--- src/rtl/gpio_irq_dispatcher.sv ---
// gpio_irq_dispatcher
//   Host-side consumer of the GPIO controller interrupt interface. Picks one
//   pending, unmasked pin, offers its index to the host over valid/ready, waits
//   for the host's done pulse (or a timeout), then issues a one-cycle clear
//   pulse for that pin back to the controller.
//
// Optional build macro:
//   GPIO_IRQ_RR_EN  defined   -> round-robin selection starting after last_id
//                   undefined -> fixed priority, lowest pending index wins
//
// Ports:
//   clk          clock
//   rst_n        asynchronous active-low reset
//   int_status   [PIN_COUNT] pending flags from the controller
//   irq_mask     [PIN_COUNT] 1 = pin ignored for dispatch
//   int_clear    [PIN_COUNT] one-hot clear pulse to the controller
//   irq_valid    an interrupt index is offered
//   irq_id       [IDX_W] offered / in-service pin index
//   irq_ready    host accepts the offered index
//   irq_done     host finished servicing irq_id
//   busy         state machine not idle
//   timeout_err  sticky flag, set when a forced clear occurred
//   err_clear    clears timeout_err (a simultaneous set wins)

module gpio_irq_dispatcher #(
    parameter int unsigned PIN_COUNT   = 32,
    parameter int unsigned IDX_W       = 5,
    parameter int unsigned ACK_TIMEOUT = 255
) (
    input  logic                 clk,
    input  logic                 rst_n,
    input  logic [PIN_COUNT-1:0] int_status,
    input  logic [PIN_COUNT-1:0] irq_mask,
    output logic [PIN_COUNT-1:0] int_clear,
    output logic                 irq_valid,
    output logic [IDX_W-1:0]     irq_id,
    input  logic                 irq_ready,
    input  logic                 irq_done,
    output logic                 busy,
    output logic                 timeout_err,
    input  logic                 err_clear
);

    localparam int unsigned TW      = (ACK_TIMEOUT < 1) ? 1 : $clog2(ACK_TIMEOUT + 1);
    localparam int unsigned TO_LAST = (ACK_TIMEOUT == 0) ? 0 : ACK_TIMEOUT - 1;

    typedef enum logic [2:0] {
        IDLE,
        OFFER,
        SERVICE,
        CLEAR,
        HOLD
    } state_t;

    state_t               state, state_d;
    logic [TW-1:0]        timer, timer_d;
    logic [IDX_W-1:0]     last_id, last_id_d;
    logic [IDX_W-1:0]     id_d, sel;
    logic                 valid_d, busy_d, err_d;
    logic [PIN_COUNT-1:0] clear_d;
    logic [PIN_COUNT-1:0] pending;
    logic                 timeout_hit;

    assign pending     = int_status & ~irq_mask;
    assign timeout_hit = (ACK_TIMEOUT != 0) && (timer == TW'(TO_LAST));

`ifdef GPIO_IRQ_RR_EN
    // Scan offsets from farthest to nearest so the nearest set bit after
    // last_id is the one left in sel; wrap is a subtract, not a modulo.
    always_comb begin : rr_select
        int unsigned start;
        int unsigned idx;
        sel   = '0;
        start = (int'(last_id) + 1 >= PIN_COUNT) ? 0 : int'(last_id) + 1;
        idx   = 0;
        for (int unsigned i = PIN_COUNT; i > 0; i--) begin
            idx = start + i - 1;
            if (idx >= PIN_COUNT) idx = idx - PIN_COUNT;
            if (pending[idx]) sel = IDX_W'(idx);
        end
    end
`else
    // Scan high to low so the lowest set index is the final assignment.
    always_comb begin : fixed_select
        sel = '0;
        for (int unsigned i = PIN_COUNT; i > 0; i--) begin
            if (pending[i-1]) sel = IDX_W'(i - 1);
        end
    end
`endif

    // Next-state and next-output logic; every output is registered below.
    always_comb begin
        state_d   = state;
        valid_d   = irq_valid;
        id_d      = irq_id;
        clear_d   = '0;
        timer_d   = timer;
        last_id_d = last_id;
        err_d     = timeout_err;

        // Evaluated before the state logic so a timeout set overrides it.
        if (err_clear) err_d = 1'b0;

        unique case (state)
            IDLE: begin
                if (|pending) begin
                    id_d    = sel;
                    valid_d = 1'b1;
                    state_d = OFFER;
                end
            end
            OFFER: begin
                if (irq_ready) begin
                    valid_d = 1'b0;
                    timer_d = '0;
                    state_d = SERVICE;
                end
            end
            SERVICE: begin
                if (timer != '1) timer_d = timer + 1'b1;
                // The clear register is loaded here so the pulse is visible
                // exactly while the machine sits in CLEAR.
                if (irq_done) begin
                    clear_d[irq_id] = 1'b1;
                    state_d         = CLEAR;
                end else if (timeout_hit) begin
                    clear_d[irq_id] = 1'b1;
                    err_d           = 1'b1;
                    state_d         = CLEAR;
                end
            end
            CLEAR: begin
                last_id_d = irq_id;
                state_d   = HOLD;
            end
            HOLD: begin
                state_d = IDLE;
            end
            default: begin
                state_d = IDLE;
            end
        endcase

        busy_d = (state_d != IDLE);
    end

    always_ff @(posedge clk or negedge rst_n) begin
        if (!rst_n) begin
            state       <= IDLE;
            irq_valid   <= 1'b0;
            irq_id      <= '0;
            int_clear   <= '0;
            timer       <= '0;
            last_id     <= IDX_W'(PIN_COUNT - 1);
            busy        <= 1'b0;
            timeout_err <= 1'b0;
        end else begin
            state       <= state_d;
            irq_valid   <= valid_d;
            irq_id      <= id_d;
            int_clear   <= clear_d;
            timer       <= timer_d;
            last_id     <= last_id_d;
            busy        <= busy_d;
            timeout_err <= err_d;
        end
    end

endmodule

--- config.mk ---
export PLATFORM = asap7
export DESIGN_NAME = gpio_irq_dispatcher
export DESIGN_NICKNAME = d
export VERILOG_FILES = /design/src/rtl/gpio_irq_dispatcher.sv
export SDC_FILE = /design/constraint.sdc
export NUM_CORES = 1
export LEC_CHECK = 0
export BUFFER_PORTS_ARGS = -buffer_cell BUFx2_ASAP7_75t_R
export CORE_MARGIN = 1.2
export CORE_UTILIZATION = 56
export CORNER = WC
export CTS_CLUSTER_DIAMETER = 8
export DETAILED_ROUTE_END_ITERATION = 8
export MAX_ROUTING_LAYER = M5
export PLACE_DENSITY = 0.95
export SLEW_MARGIN = 10
export SYNTH_ARGS = -nofsm -noshare
export SYNTH_HDL_FRONTEND = slang
export SYNTH_SLANG_ARGS = --single-unit
--- constraint.sdc ---
# times in ps, capacitances in fF
create_clock -name clk -period 882 [get_ports clk]
set_input_delay 88.2 -clock clk [delete_from_list [all_inputs] [get_ports clk]]
set_output_delay 88.2 -clock clk [all_outputs]
set_load 1 [all_outputs]
==> flow_metrics.py, run 1 <==
metrics = {
    "critical_path": {
        "cp-end-kind": "flip-flop",
        "startpoint_of_the_most_critical_register_to_register_path": "timer[1]",
        "regToRegEndpoint": "timer[3]",
        "r2r_cells": 9,
        "setup.worst_path.class": "flip-flop to flip-flop",
        "startpoint_type": "flip-flop",
        "worstPathMaxFanout": 4,
        "timing.critical_path.cells": "OR4x1 -> OR2x2 -> OR3x1 -> OA21x2 -> NOR2x2 -> OR3x2 -> OR2x2 -> XNOR2x2 -> NOR2x1",
        "worst_path_max_delay_cell": "DFFASRHQNx1_ASAP7_75t_R",
        "critical_path.max_stage_delay_ps": 128,
        "crit_path_arrival_time_ps": 601,
        "critPathMostFrequentCell": "OR2x2_ASAP7_75t_R",
        "critical-path-top-delay-family": "simple AND/OR/NAND/NOR gates",
        "regToRegSetupSlack_ps": 347,
        "worst-path-buf-inv": 0,
        "worstPathRequired_ps": 948,
    },
    "final_layout": {
        "commonest_cells_after_routing_fill_and_taps_aside": "114 x BUFx2_ASAP7_75t_R, 95 x INVx1_ASAP7_75t_R, 51 x DFFASRHQNx1_ASAP7_75t_R, 51 x TIEHIx1_ASAP7_75t_R, 28 x AND3x1_ASAP7_75t_R",
        "nNetsFinal": 554,
        "num_antenna_cells": 0,
        "layout_commonest_cell": "BUFx2_ASAP7_75t_R",
        "share_of_cells_above_drive_strength_1": 0.3580,
        "area_delta_synth_final_pct": 29.34,
        "final_area_um2": 53.61,
    },
    "placed_design": {
        "dpl-instance-area_um2": 52.88,
        "post-dp-hpwl_um": 703.2,
        "gp_congestion": 0.6181,
        "port_buffers": 108,
    },
    "synthesis": {
        "postSynth.asyncResetShare": 1.000,
        "mappedNetlistArea_um2": 41.45,
        "netlist_cell_types": 32,
        "yosys_warnings": 1,
        "post_synth.cell_area_avg_um2": 0.1272,
        "synth_seq_area_share": 0.4664,
        "synth_compound_gate_area_share": 0.1942,
        "adder_cell_fraction_of_synth_area": 0,
        "area_share_of_and_or_nand_nor_cells_after_synthesis": 0.2191,
        "synth_flop_cell": "DFFASRHQNx1_ASAP7_75t_R",
        "syn_inst": 326,
        "synth_comb_area_leader": "simple AND/OR/NAND/NOR gates",
        "synth_seq_cells": 51,
        "synth-xor-area-share": 0.003869,
    },
    "timing": {
        "layout_worst_path_cycle_share": 0.6067,
        "fin_worst_skew_ps": 10.58,
        "minimum_period_implied_by_the_final_worst_setup_slack_ps": 535.1,
        "finalSetupTns_ps": 0,
        "max_slew_margin": 0.3694,
        "rsz0062_at_grt": "false",
        "timing.final.setup_violations": 0,
        "fmax_mhz": 1869,
        "maxSlewViolCount": 0,
        "final_count_of_hold_timing_violations": 0,
        "worst_tran_pin_value_ps": 201.8,
    },
    "route": {
        "drt_iter0_drcs": 45,
        "routed_wire_length_per_instance_um": 1.454,
        "route.detailed.vias_per_inst": 5.745,
        "number_of_iterations_in_the_first_detailed_routing_pass": 4,
        "final_antenna_net_count": 0,
        "routed_wirelength_um": 797,
        "routed-via-count": 3148,
        "drcViolationCount": 0,
    },
    "clocking": {
        "worstSkewPairLatency_ps": 86,
        "post_cts_resize_count": 0,
        "clk_slew_on_worst_s_h_paths_ps": 70,
        "cts_tree": "done",
        "buffers_from_clock_root_to_sink_at_most": 2,
        "cts_sinks": 51,
        "cts_inserted_buffers": 5,
        "htree_depth": 2,
        "post-cts-setup-buffer-count": 0,
        "post_cts_hold_buffers": 0,
        "clock_tree.root_cell": "BUFx2_ASAP7_75t_R",
    },
    "die": {
        "die_area_um2": 121.1,
        "die_h_um": 11.00,
        "rows": 31,
        "fp.coreArea_um2": 71.41,
        "die_w_um": 11.00,
        "io_pins": 109,
        "initial_utilization": 0.5804,
    },
    "power_and_ir_drop": {
        "cellPowerDensity_nw_per_um2": 2581,
        "power.total_mw": 0.1384,
        "vdd_ir_drop_max_mv": 0.9473,
        "static-leakage-power_nw": 524.3,
    },
    "hold_path": {
        "timing.hold.worst.class": "primary input to async pin",
    },
    "global_routing": {
        "grt_use_total": 0.1081,
        "grt_pass1_vias": 3131,
        "grt_overflow_total": 0,
        "grt_first_pass_wirelength_um": 1355,
        "grt_start_max_net_pins": 33,
    },
    "outcome": {
        "status": "finished clean",
    },
    "run": {
        "timing.max_cap.violations": 0,
    },
}
-- power breakdown --
group          total [mW]  switching (mW)  internal (mW)
registers          0.0547          0.0101         0.0445
logic              0.0583          0.0324         0.0255
clock network      0.0254          0.0166        0.00875
total               0.138          0.0591         0.0788
-- per-stage QoR --
| step | instances | utilization | setup WS [ps] | hold WS (ps) |
|---|---|---|---|---|
| after floorplan | 376 | - | 378.9 | 59.95 |
| after global placement | 540 | 0.7405 | 359.8 | 83.15 |
| after detailed placement | 540 | 0.7405 | 354.1 | 83.74 |
| after CTS | 548 | 0.7507 | 351.4 | 4.171 |
| after global routing | 548 | 0.7507 | 333.3 | 3.613 |
| final | 548 | 0.7507 | 346.9 | 4.286 |
-- worst register-to-register path: stages (launching register included) --
cell                     delay [ps]
DFFASRHQNx1_ASAP7_75t_R         128
OR4x1_ASAP7_75t_R                72
OR2x2_ASAP7_75t_R                48
OR3x1_ASAP7_75t_R                58
OA21x2_ASAP7_75t_R               47
NOR2x2_ASAP7_75t_R               22
OR3x2_ASAP7_75t_R                38
OR2x2_ASAP7_75t_R                33
XNOR2x2_ASAP7_75t_R              54
NOR2x1_ASAP7_75t_R               15
-- synthesized netlist by cell type (all sizes together), types with 5 or more instances --
cell       count  share of area
AND2          25          0.054
AND3          28          0.059
AO21          13          0.027
AO22           5          0.016
AO221          7          0.025
AO32           5          0.014
AOI21         10          0.028
BUF            7          0.012
DFFASRHQN     51           0.47
INV           97           0.10
NAND2         16          0.035
NOR2          11          0.025
OA21           9          0.022
OA211          7          0.020
OAI21          7          0.020
OR2            7          0.015
OR4            5          0.012
-- layout make-up --
class	count	area (µm²)
inverter	97	4.272
clock inverter	2	0.1895
multi-input combinational	170	17.29
fill	342	17.80
clock buffer	6	0.5395
tap	62	1.808
timing repair buffer	109	7.946
sequential	51	19.33
tie	51	2.231
-- per-layer routing --
layer / wire length, µm / up-vias / track usage
M1: - / 1303 / -
M2: 273 / 1599 / 0.1669
M3: 404 / 208 / 0.1784
M4: 87 / 38 / 0.03320
M5: 31 / 0 / 0.02554
M6: 0 / 0 / -
M7: 0 / - / -
-- worst max path at each step --
| stage | from | end | depth (start not counted) | slack (ps) |
|---|---|---|---|---|
| after CTS | timer[1] | timer[3] | 9 | 351 |
| after detailed placement | irq_mask[23] | irq_id[0] | 10 | 354 |
| after global routing | timer[1] | timer[3] | 9 | 333 |
| after global placement | irq_mask[23] | irq_id[0] | 10 | 360 |
| after floorplan | timer[1] | timer[3] | 9 | 379 |
| final | timer[1] | timer[3] | 9 | 347 |
-- registers in the layout, indices dropped and copies added, names as in the netlist --
name and count:
timeout_err 1, irq_id 5, busy 1, int_clear 32, irq_valid 1, timer 8
state 3
-- logic make-up (layout without fill, tap and decap cells) --
| group | after synthesis | after routing |
|---|---|---|
| buf+inv | 104 | 214 |
| simple gates | 100 | 100 |
| compound gates | 69 | 69 |
| flops | 51 | 51 |
| other cells | 1 | 51 |
| xor+xnor | 1 | 1 |
Power figures use the tool's default switching activity.
==> inputs of run 2 (changes only) <==
--- a/config.mk
+++ b/config.mk
@@ -5,14 +5,15 @@
 export SDC_FILE = /design/constraint.sdc
 export NUM_CORES = 1
 export LEC_CHECK = 0
+export ABC_AREA = 1
 export BUFFER_PORTS_ARGS = -buffer_cell BUFx2_ASAP7_75t_R
 export CORE_MARGIN = 1.2
-export CORE_UTILIZATION = 56
+export CORE_UTILIZATION = 47
 export CORNER = WC
 export CTS_CLUSTER_DIAMETER = 8
 export DETAILED_ROUTE_END_ITERATION = 8
 export MAX_ROUTING_LAYER = M5
-export PLACE_DENSITY = 0.95
+export PLACE_DENSITY = 0.88
 export SLEW_MARGIN = 10
 export SYNTH_ARGS = -nofsm -noshare
 export SYNTH_HDL_FRONTEND = slang
==> constraint.sdc (replaced) <==
# times in ps, capacitances in fF
create_clock -name clk -period 450 [get_ports clk]
set_input_delay 45 -clock clk [delete_from_list [all_inputs] [get_ports clk]]
set_output_delay 45 -clock clk [all_outputs]
set_load 1 [all_outputs]
==> flow_metrics.py, run 2 <==
metrics = {
    "outcome": {
        "status": "finished clean",
    },
    "die": {
        "rows": 34,
        "die_w_um": 11.76,
        "fp.coreArea_um2": 85.26,
        "die_h_um": 11.76,
        "initial_utilization": 0.4827,
        "io_pins": 109,
        "die_area_um2": 138.3,
    },
    "final_layout": {
        "nNetsFinal": 594,
        "area_delta_synth_final_pct": 36.17,
        "commonest_cells_after_routing_fill_and_taps_aside": "143 x BUFx2_ASAP7_75t_R, 91 x INVx1_ASAP7_75t_R, 51 x DFFASRHQNx1_ASAP7_75t_R, 51 x TIEHIx1_ASAP7_75t_R, 40 x AND3x1_ASAP7_75t_R",
        "layout_commonest_cell": "BUFx2_ASAP7_75t_R",
        "num_antenna_cells": 0,
        "fillCellCount": 432,
        "multi_input_comb_area_um2": 17.36,
        "share_of_cells_above_drive_strength_1": 0.3346,
        "largestRegisters": "int_clear: 32 flops, timer: 8 flops, irq_id: 5 flops",
        "final_core_occ": 0.6573,
        "regMostFlops": "int_clear",
        "sequential_cell_area_um2": 19.33,
        "number_of_flip_flops_under_the_largest_register_name": 32,
        "stdcell_count": 594,
    },
    "synthesis": {
        "synth_seq_area_share": 0.4697,
        "ys_top_cells_by_area": "DFFASRHQNx1_ASAP7_75t_R 47%, INVx1_ASAP7_75t_R 9.9%, AND3x1_ASAP7_75t_R 8.7%",
        "synth_comb_area_leader": "simple AND/OR/NAND/NOR gates",
        "synth_flop_cell": "DFFASRHQNx1_ASAP7_75t_R",
        "yosys_warnings": 1,
        "synth_seq_cells": 51,
        "synth_compound_gate_area_share": 0.1282,
        "post_synth.cell_area_avg_um2": 0.1232,
        "postSynth.asyncResetShare": 1.000,
        "synth_top_cell_area_share": 0.4697,
        "syn_inst": 334,
        "most_repeated_cell_in_the_gate_level_netlist_after_synthesis": "INVx1_ASAP7_75t_R",
        "synth-xor-area-share": 0.003897,
        "netlist_cell_types": 24,
        "adder_cell_fraction_of_synth_area": 0,
        "area_share_of_and_or_nand_nor_cells_after_synthesis": 0.2862,
        "ys_top_cells_by_count": "93 x INVx1_ASAP7_75t_R, 51 x DFFASRHQNx1_ASAP7_75t_R, 41 x AND3x1_ASAP7_75t_R",
        "mappedNetlistArea_um2": 41.16,
        "synth_top_cell_by_area": "DFFASRHQNx1_ASAP7_75t_R",
    },
    "clocking": {
        "cts_sinks": 51,
        "clock_tree.root_cell": "BUFx2_ASAP7_75t_R",
        "cts_inserted_buffers": 5,
        "buffers_from_clock_root_to_sink_at_most": 2,
        "htree_depth": 2,
        "cts_tree": "done",
        "worstSkewPairLatency_ps": 85,
        "clk_slew_on_worst_s_h_paths_ps": 68,
    },
    "critical_path": {
        "worst-path-buf-inv": 3,
        "regToRegSetupSlack_ps": 8,
        "startpoint": "state[1]",
        "critical-path-top-delay-family": "simple AND/OR/NAND/NOR gates",
        "cp-end-kind": "flip-flop",
        "r2r_cells": 10,
        "worstPathMaxFanout": 3,
        "crit_path_arrival_time_ps": 508,
        "timing.critical_path.cells": "INVx1 -> AND3x1 -> INVx1 -> AO21x1 -> AND2x2 -> NOR2x1 -> AND2x2 -> INVx2 -> OR3x1 -> AOI21x1",
        "worstPathRequired_ps": 516,
        "critical_path.max_stage_delay_ps": 107,
        "regToRegEndpoint": "timer[4]",
        "setup.worst_path.class": "flip-flop to flip-flop",
        "worst_path_max_delay_cell": "DFFASRHQNx1_ASAP7_75t_R",
        "startpoint_type": "flip-flop",
        "startpoint_of_the_most_critical_register_to_register_path": "state[1]",
    },
    "timing": {
        "minimum_period_implied_by_the_final_worst_setup_slack_ps": 442.5,
        "final_count_of_hold_timing_violations": 0,
        "rsz0062_at_grt": "true",
        "max_slew_margin": 0.3614,
        "timing.final.setup_violations": 0,
        "timing.hold.ws_ps": 8.064,
        "layout_worst_path_cycle_share": 0.9832,
        "fin_worst_skew_ps": 9.654,
        "fmax_mhz": 2260,
        "worst_tran_pin_value_ps": 204.4,
        "maxSlewViolCount": 0,
    },
    "power_and_ir_drop": {
        "static-leakage-power_nw": 555.0,
        "cellPowerDensity_nw_per_um2": 5138,
        "vdd_ir_drop_max_mv": 1.849,
    },
    "route": {
        "routed_wirelength_um": 787,
        "number_of_iterations_in_the_first_detailed_routing_pass": 4,
        "m4_length_um": 92,
        "final_antenna_net_count": 0,
        "route.layer.m2.wl_um": 295,
        "drt_iter0_drcs": 38,
        "dr_wl_m3_um": 357,
        "routed_wire_length_per_instance_um": 1.325,
        "drcViolationCount": 0,
        "routed-via-count": 3182,
        "route.detailed.vias_per_inst": 5.357,
    },
    "placed_design": {
        "gp_congestion": 0.6075,
        "post-dp-hpwl_um": 674.9,
        "port_buffers": 108,
        "placedCellCount": 569,
    },
    "global_routing": {
        "grt_use_total": 0.09122,
        "grt_overflow_total": 0,
        "grt_start_max_net_pins": 34,
        "grt_pass1_vias": 3156,
        "grt_first_pass_wirelength_um": 1289,
    },
    "hold_path": {
        "timing.hold.worst.class": "primary input to async pin",
    },
    "run": {
        "timing.max_cap.violations": 0,
    },
}
==> run 2: cell types whose count changed after synthesis, moves of 7 or more <==
| cell | before | now |
|---|---|---|
| OR2x2_ASAP7_75t_R | 7 | 0 |
| OA21x2_ASAP7_75t_R | 9 | 2 |
| AND2x2_ASAP7_75t_R | 24 | 13 |
| OA211x2_ASAP7_75t_R | 7 | 0 |
| NOR2x1_ASAP7_75t_R | 10 | 32 |
| AND3x1_ASAP7_75t_R | 28 | 41 |
| NAND2x1_ASAP7_75t_R | 15 | 35 |
==> run 2: final cells by class <==
type / count / share of cell area
Tap cell: 68 / 0.03538
Sequential cell: 51 / 0.3450
Tie cell: 51 / 0.03980
Clock buffer: 6 / 0.01015
Multi-Input combinational cell: 182 / 0.3098
Inverter: 94 / 0.07414
Timing Repair Buffer: 140 / 0.1826
Clock inverter: 2 / 0.003122
==> run 2: where the power goes <==
group / leakage [nW] / switching, mW / internal, mW / total (mW)
Clock: 11.8 / 0.0322 / 0.0184 / 0.0506
Combinational: 445 / 0.0796 / 0.0617 / 0.142
Sequential: 97.9 / 0.00805 / 0.0875 / 0.0956
==> run 2: cells by family after synthesis <==
| family | Yosys count |
|---|---|
| other | 1 |
| and+or+nand+nor | 133 |
| xor gates and xnor gates | 1 |
| DFF | 51 |
| buffers and inverters | 100 |
| AOI/OAI and AO/OA | 48 |
==> run 2: worst max path at each step <==
| stage | end | slack, ps | depth (start not counted) |
|---|---|---|---|
| after floorplan | timer[4] | 5 | 10 |
| after global placement | irq_id[0] | 7 | 19 |
| after detailed placement | irq_id[0] | -0.7 | 19 |
| after CTS | int_clear[1] | 0.2 | 7 |
| after global routing | int_clear[27] | -4 | 7 |
| final | timer[4] | 8 | 10 |
==> run 2: timing repair <==
item,4_1_cts,5_1_grt
setup buffers,0,11
endpoints found under the setup margin,0,34
endpoints found under the hold margin,36,0
gates resized for setup,0,6
hold buffers,6,0
==> run 2: routing by layer <==
layer / track usage / share of wire
M5: 0.03126 / 0.052
M4: 0.02415 / 0.12
M2: 0.1519 / 0.37
M6: - / 0
M3: 0.1366 / 0.45
M7: - / 0
==> run 2: stage by stage <==
| stage | total power [mW] | area (µm²) | worst slack, ps | setup TNS [ps] |
|---|---|---|---|---|
| after floorplan | 0.1920 | 43.35 | 4.625 | 0 |
| after global placement | 0.2256 | 53.89 | 6.786 | 0 |
| after detailed placement | 0.2279 | 53.89 | -0.7152 | -0.7152 |
| after CTS | 0.2790 | 55.07 | 0.2293 | 0 |
| after global routing | 0.3005 | 56.05 | -4.054 | -10.72 |
| final | 0.2880 | 56.05 | 7.546 | 0 |
==> inputs of run 3 (changes only) <==
--- a/config.mk
+++ b/config.mk
@@ -14,6 +14,7 @@
 export DETAILED_ROUTE_END_ITERATION = 8
 export MAX_ROUTING_LAYER = M5
 export PLACE_DENSITY = 0.88
+export REMOVE_ABC_BUFFERS = 1
 export SLEW_MARGIN = 10
 export SYNTH_ARGS = -nofsm -noshare
 export SYNTH_HDL_FRONTEND = slang
==> flow_metrics.py, run 3 (synthesized netlist as in run 2, its figures left out) <==
metrics = {
    "die": {
        "die_w_um": 11.76,
        "initial_utilization": 0.4827,
        "rows": 34,
        "die_h_um": 11.76,
        "fp.coreArea_um2": 85.26,
        "die_area_um2": 138.3,
        "io_pins": 109,
    },
    "critical_path": {
        "crit_path_arrival_time_ps": 505,
        "startpoint_type": "flip-flop",
        "critical_path.max_stage_delay_ps": 122,
        "worstPathRequired_ps": 508,
        "worst_path_max_delay_cell": "DFFASRHQNx1_ASAP7_75t_R",
        "worstPathMaxFanout": 5,
        "timing.critical_path.cells": "AND3x1 -> INVx2 -> AO21x1 -> AND2x2 -> NOR2x1 -> AND2x2 -> INVx2 -> OR3x1 -> AOI21x1",
        "worst-path-buf-inv": 2,
        "critical-path-top-delay-family": "simple AND/OR/NAND/NOR gates",
        "cp-end-kind": "flip-flop",
        "setup.worst_path.class": "flip-flop to flip-flop",
    },
    "route": {
        "route.detailed.vias_per_inst": 5.398,
        "number_of_iterations_in_the_first_detailed_routing_pass": 4,
        "drcViolationCount": 0,
        "routed_wire_length_per_instance_um": 1.386,
        "routed-via-count": 3163,
        "routed_wirelength_um": 812,
        "final_antenna_net_count": 0,
        "drt_iter0_drcs": 58,
    },
    "timing": {
        "final_count_of_hold_timing_violations": 0,
        "maxSlewViolCount": 0,
        "timing.hold.ws_ps": 1.532,
        "layout_worst_path_cycle_share": 0.9950,
        "worst_case_setup_margin_in_the_final_layout_ps": 2.234,
        "fin_worst_skew_ps": 9.573,
        "worst_tran_pin_value_ps": 196.5,
        "minimum_period_implied_by_the_final_worst_setup_slack_ps": 447.8,
        "rsz0062_at_grt": "true",
        "max_slew_margin": 0.3859,
        "fmax_mhz": 2233,
        "timing.final.setup_violations": 0,
    },
    "global_routing": {
        "grt_pass1_vias": 3251,
        "grt_start_max_net_pins": 30,
        "grt_first_pass_wirelength_um": 1374,
        "grt_use_total": 0.09665,
        "grt_overflow_total": 0,
    },
    "placed_design": {
        "port_buffers": 108,
        "post-dp-hpwl_um": 698.3,
        "detailedPlace.worstSlack_ps": -0.3469,
        "gp_congestion": 0.5684,
        "placedCellCount": 569,
        "dpl-instance-area_um2": 53.92,
    },
    "clocking": {
        "worstSkewPairLatency_ps": 85,
        "buffers_from_clock_root_to_sink_at_most": 2,
        "cts_tree": "done",
        "cts_sinks": 51,
        "htree_depth": 2,
        "clock_tree.root_cell": "BUFx2_ASAP7_75t_R",
        "cts_inserted_buffers": 5,
        "clk_slew_on_worst_s_h_paths_ps": 69,
    },
    "power_and_ir_drop": {
        "sequential_cell_fraction_of_total_power": 0.344,
        "share_clk_of_total_power": 0.153,
        "static-leakage-power_nw": 548.9,
        "vdd_ir_drop_max_mv": 1.686,
        "part_of_the_power_in_combinational_logic": 0.503,
        "cellPowerDensity_nw_per_um2": 4996,
        "internal_power_mw": 0.1563,
        "p_switching_mw": 0.1220,
        "sw_frac_of_total": 0.4374,
    },
    "hold_path": {
        "timing.hold.worst.class": "primary input to async pin",
    },
    "final_layout": {
        "layout_commonest_cell": "BUFx2_ASAP7_75t_R",
        "sequential_cell_area_um2": 19.33,
        "share_of_cells_above_drive_strength_1": 0.3398,
        "multi_input_comb_area_um2": 17.82,
        "stdcell_count": 586,
        "number_of_flip_flops_under_the_largest_register_name": 32,
        "commonest_cells_after_routing_fill_and_taps_aside": "136 x BUFx2_ASAP7_75t_R, 90 x INVx1_ASAP7_75t_R, 51 x DFFASRHQNx1_ASAP7_75t_R, 51 x TIEHIx1_ASAP7_75t_R, 41 x AND3x1_ASAP7_75t_R",
        "largestRegisters": "int_clear: 32 flops, timer: 8 flops, irq_id: 5 flops",
        "nNetsFinal": 587,
        "regMostFlops": "int_clear",
        "fillCellCount": 451,
        "final_area_um2": 55.81,
        "final_core_occ": 0.6546,
        "area_delta_synth_final_pct": 35.60,
        "num_antenna_cells": 0,
    },
    "outcome": {
        "status": "finished clean",
    },
    "run": {
        "timing.max_cap.violations": 0,
    },
}
[run 3: changes by cell type in the layout (fill, tap and decap cells not counted), sizes merged]
cell  previous run  this run
BUF            146       138
[run 3: layout make-up]
cell class / count / area share
multi-input cells: 182 / 0.3192
inverters: 94 / 0.07471
clock inverters: 2 / 0.002874
flip-flops and latches: 51 / 0.3464
well taps: 68 / 0.03553
tie cells: 51 / 0.03997
repair buffers: 133 / 0.1748
clock buffers: 5 / 0.006531
[run 3: stage by stage]
step | setup TNS (ps) | power [mW]
CTS | 0 | 0.2724
global route | -18.65 | 0.2918
global placement | 0 | 0.2262
detailed placement | -0.3469 | 0.2292
finish | 0 | 0.2788
floorplan | 0 | 0.1883
[run 3: layer usage]
metal | up-vias | global-route usage | wire (µm)
M1 | 1332 | - | -
M2 | 1607 | 0.1445 | 276
M3 | 188 | 0.1569 | 400
M4 | 36 | 0.03608 | 99
M5 | 0 | 0.02435 | 36
M6 | 0 | - | 0
M7 | - | - | 0
[run 3: power by group through the flow]
stage	registers (mW)	clock network, mW	logic, mW
2_1_floorplan	0.103	0	0.0849
3_3_place_gp	0.0977	0	0.128
3_5_place_dp	0.0981	0	0.131
4_1_cts	0.0958	0.0431	0.133
5_1_grt	0.0969	0.0465	0.148
6_report	0.0961	0.0426	0.140
[run 3: path summary, 6_finish.rpt]
check / cells past startpoint / to / slack (ps) / startpoint
min in group clk: 4 / timeout_err / 15 / irq_done
min reg2reg: 2 / state[2] / 102 / state[0]
max: 9 / timer[4] / 2 / state[2]
max in group asynchronous: 3 / int_clear[24] / 295 / rst_n
min: 2 / int_clear[23] / 2 / rst_n
max reg2reg: 9 / timer[4] / 2 / state[2]
[run 3: repair_timing]
| item | in CTS | in global routing |
|---|---|---|
| hold buffers | 6 | 0 |
| pin swaps | 0 | 12 |
| endpoints found under the setup margin | 1 | 34 |
| resized for setup | 1 | 13 |
| cloned | 0 | 0 |
| endpoints found under the hold margin | 32 | 0 |
| setup buffers | 0 | 4 |
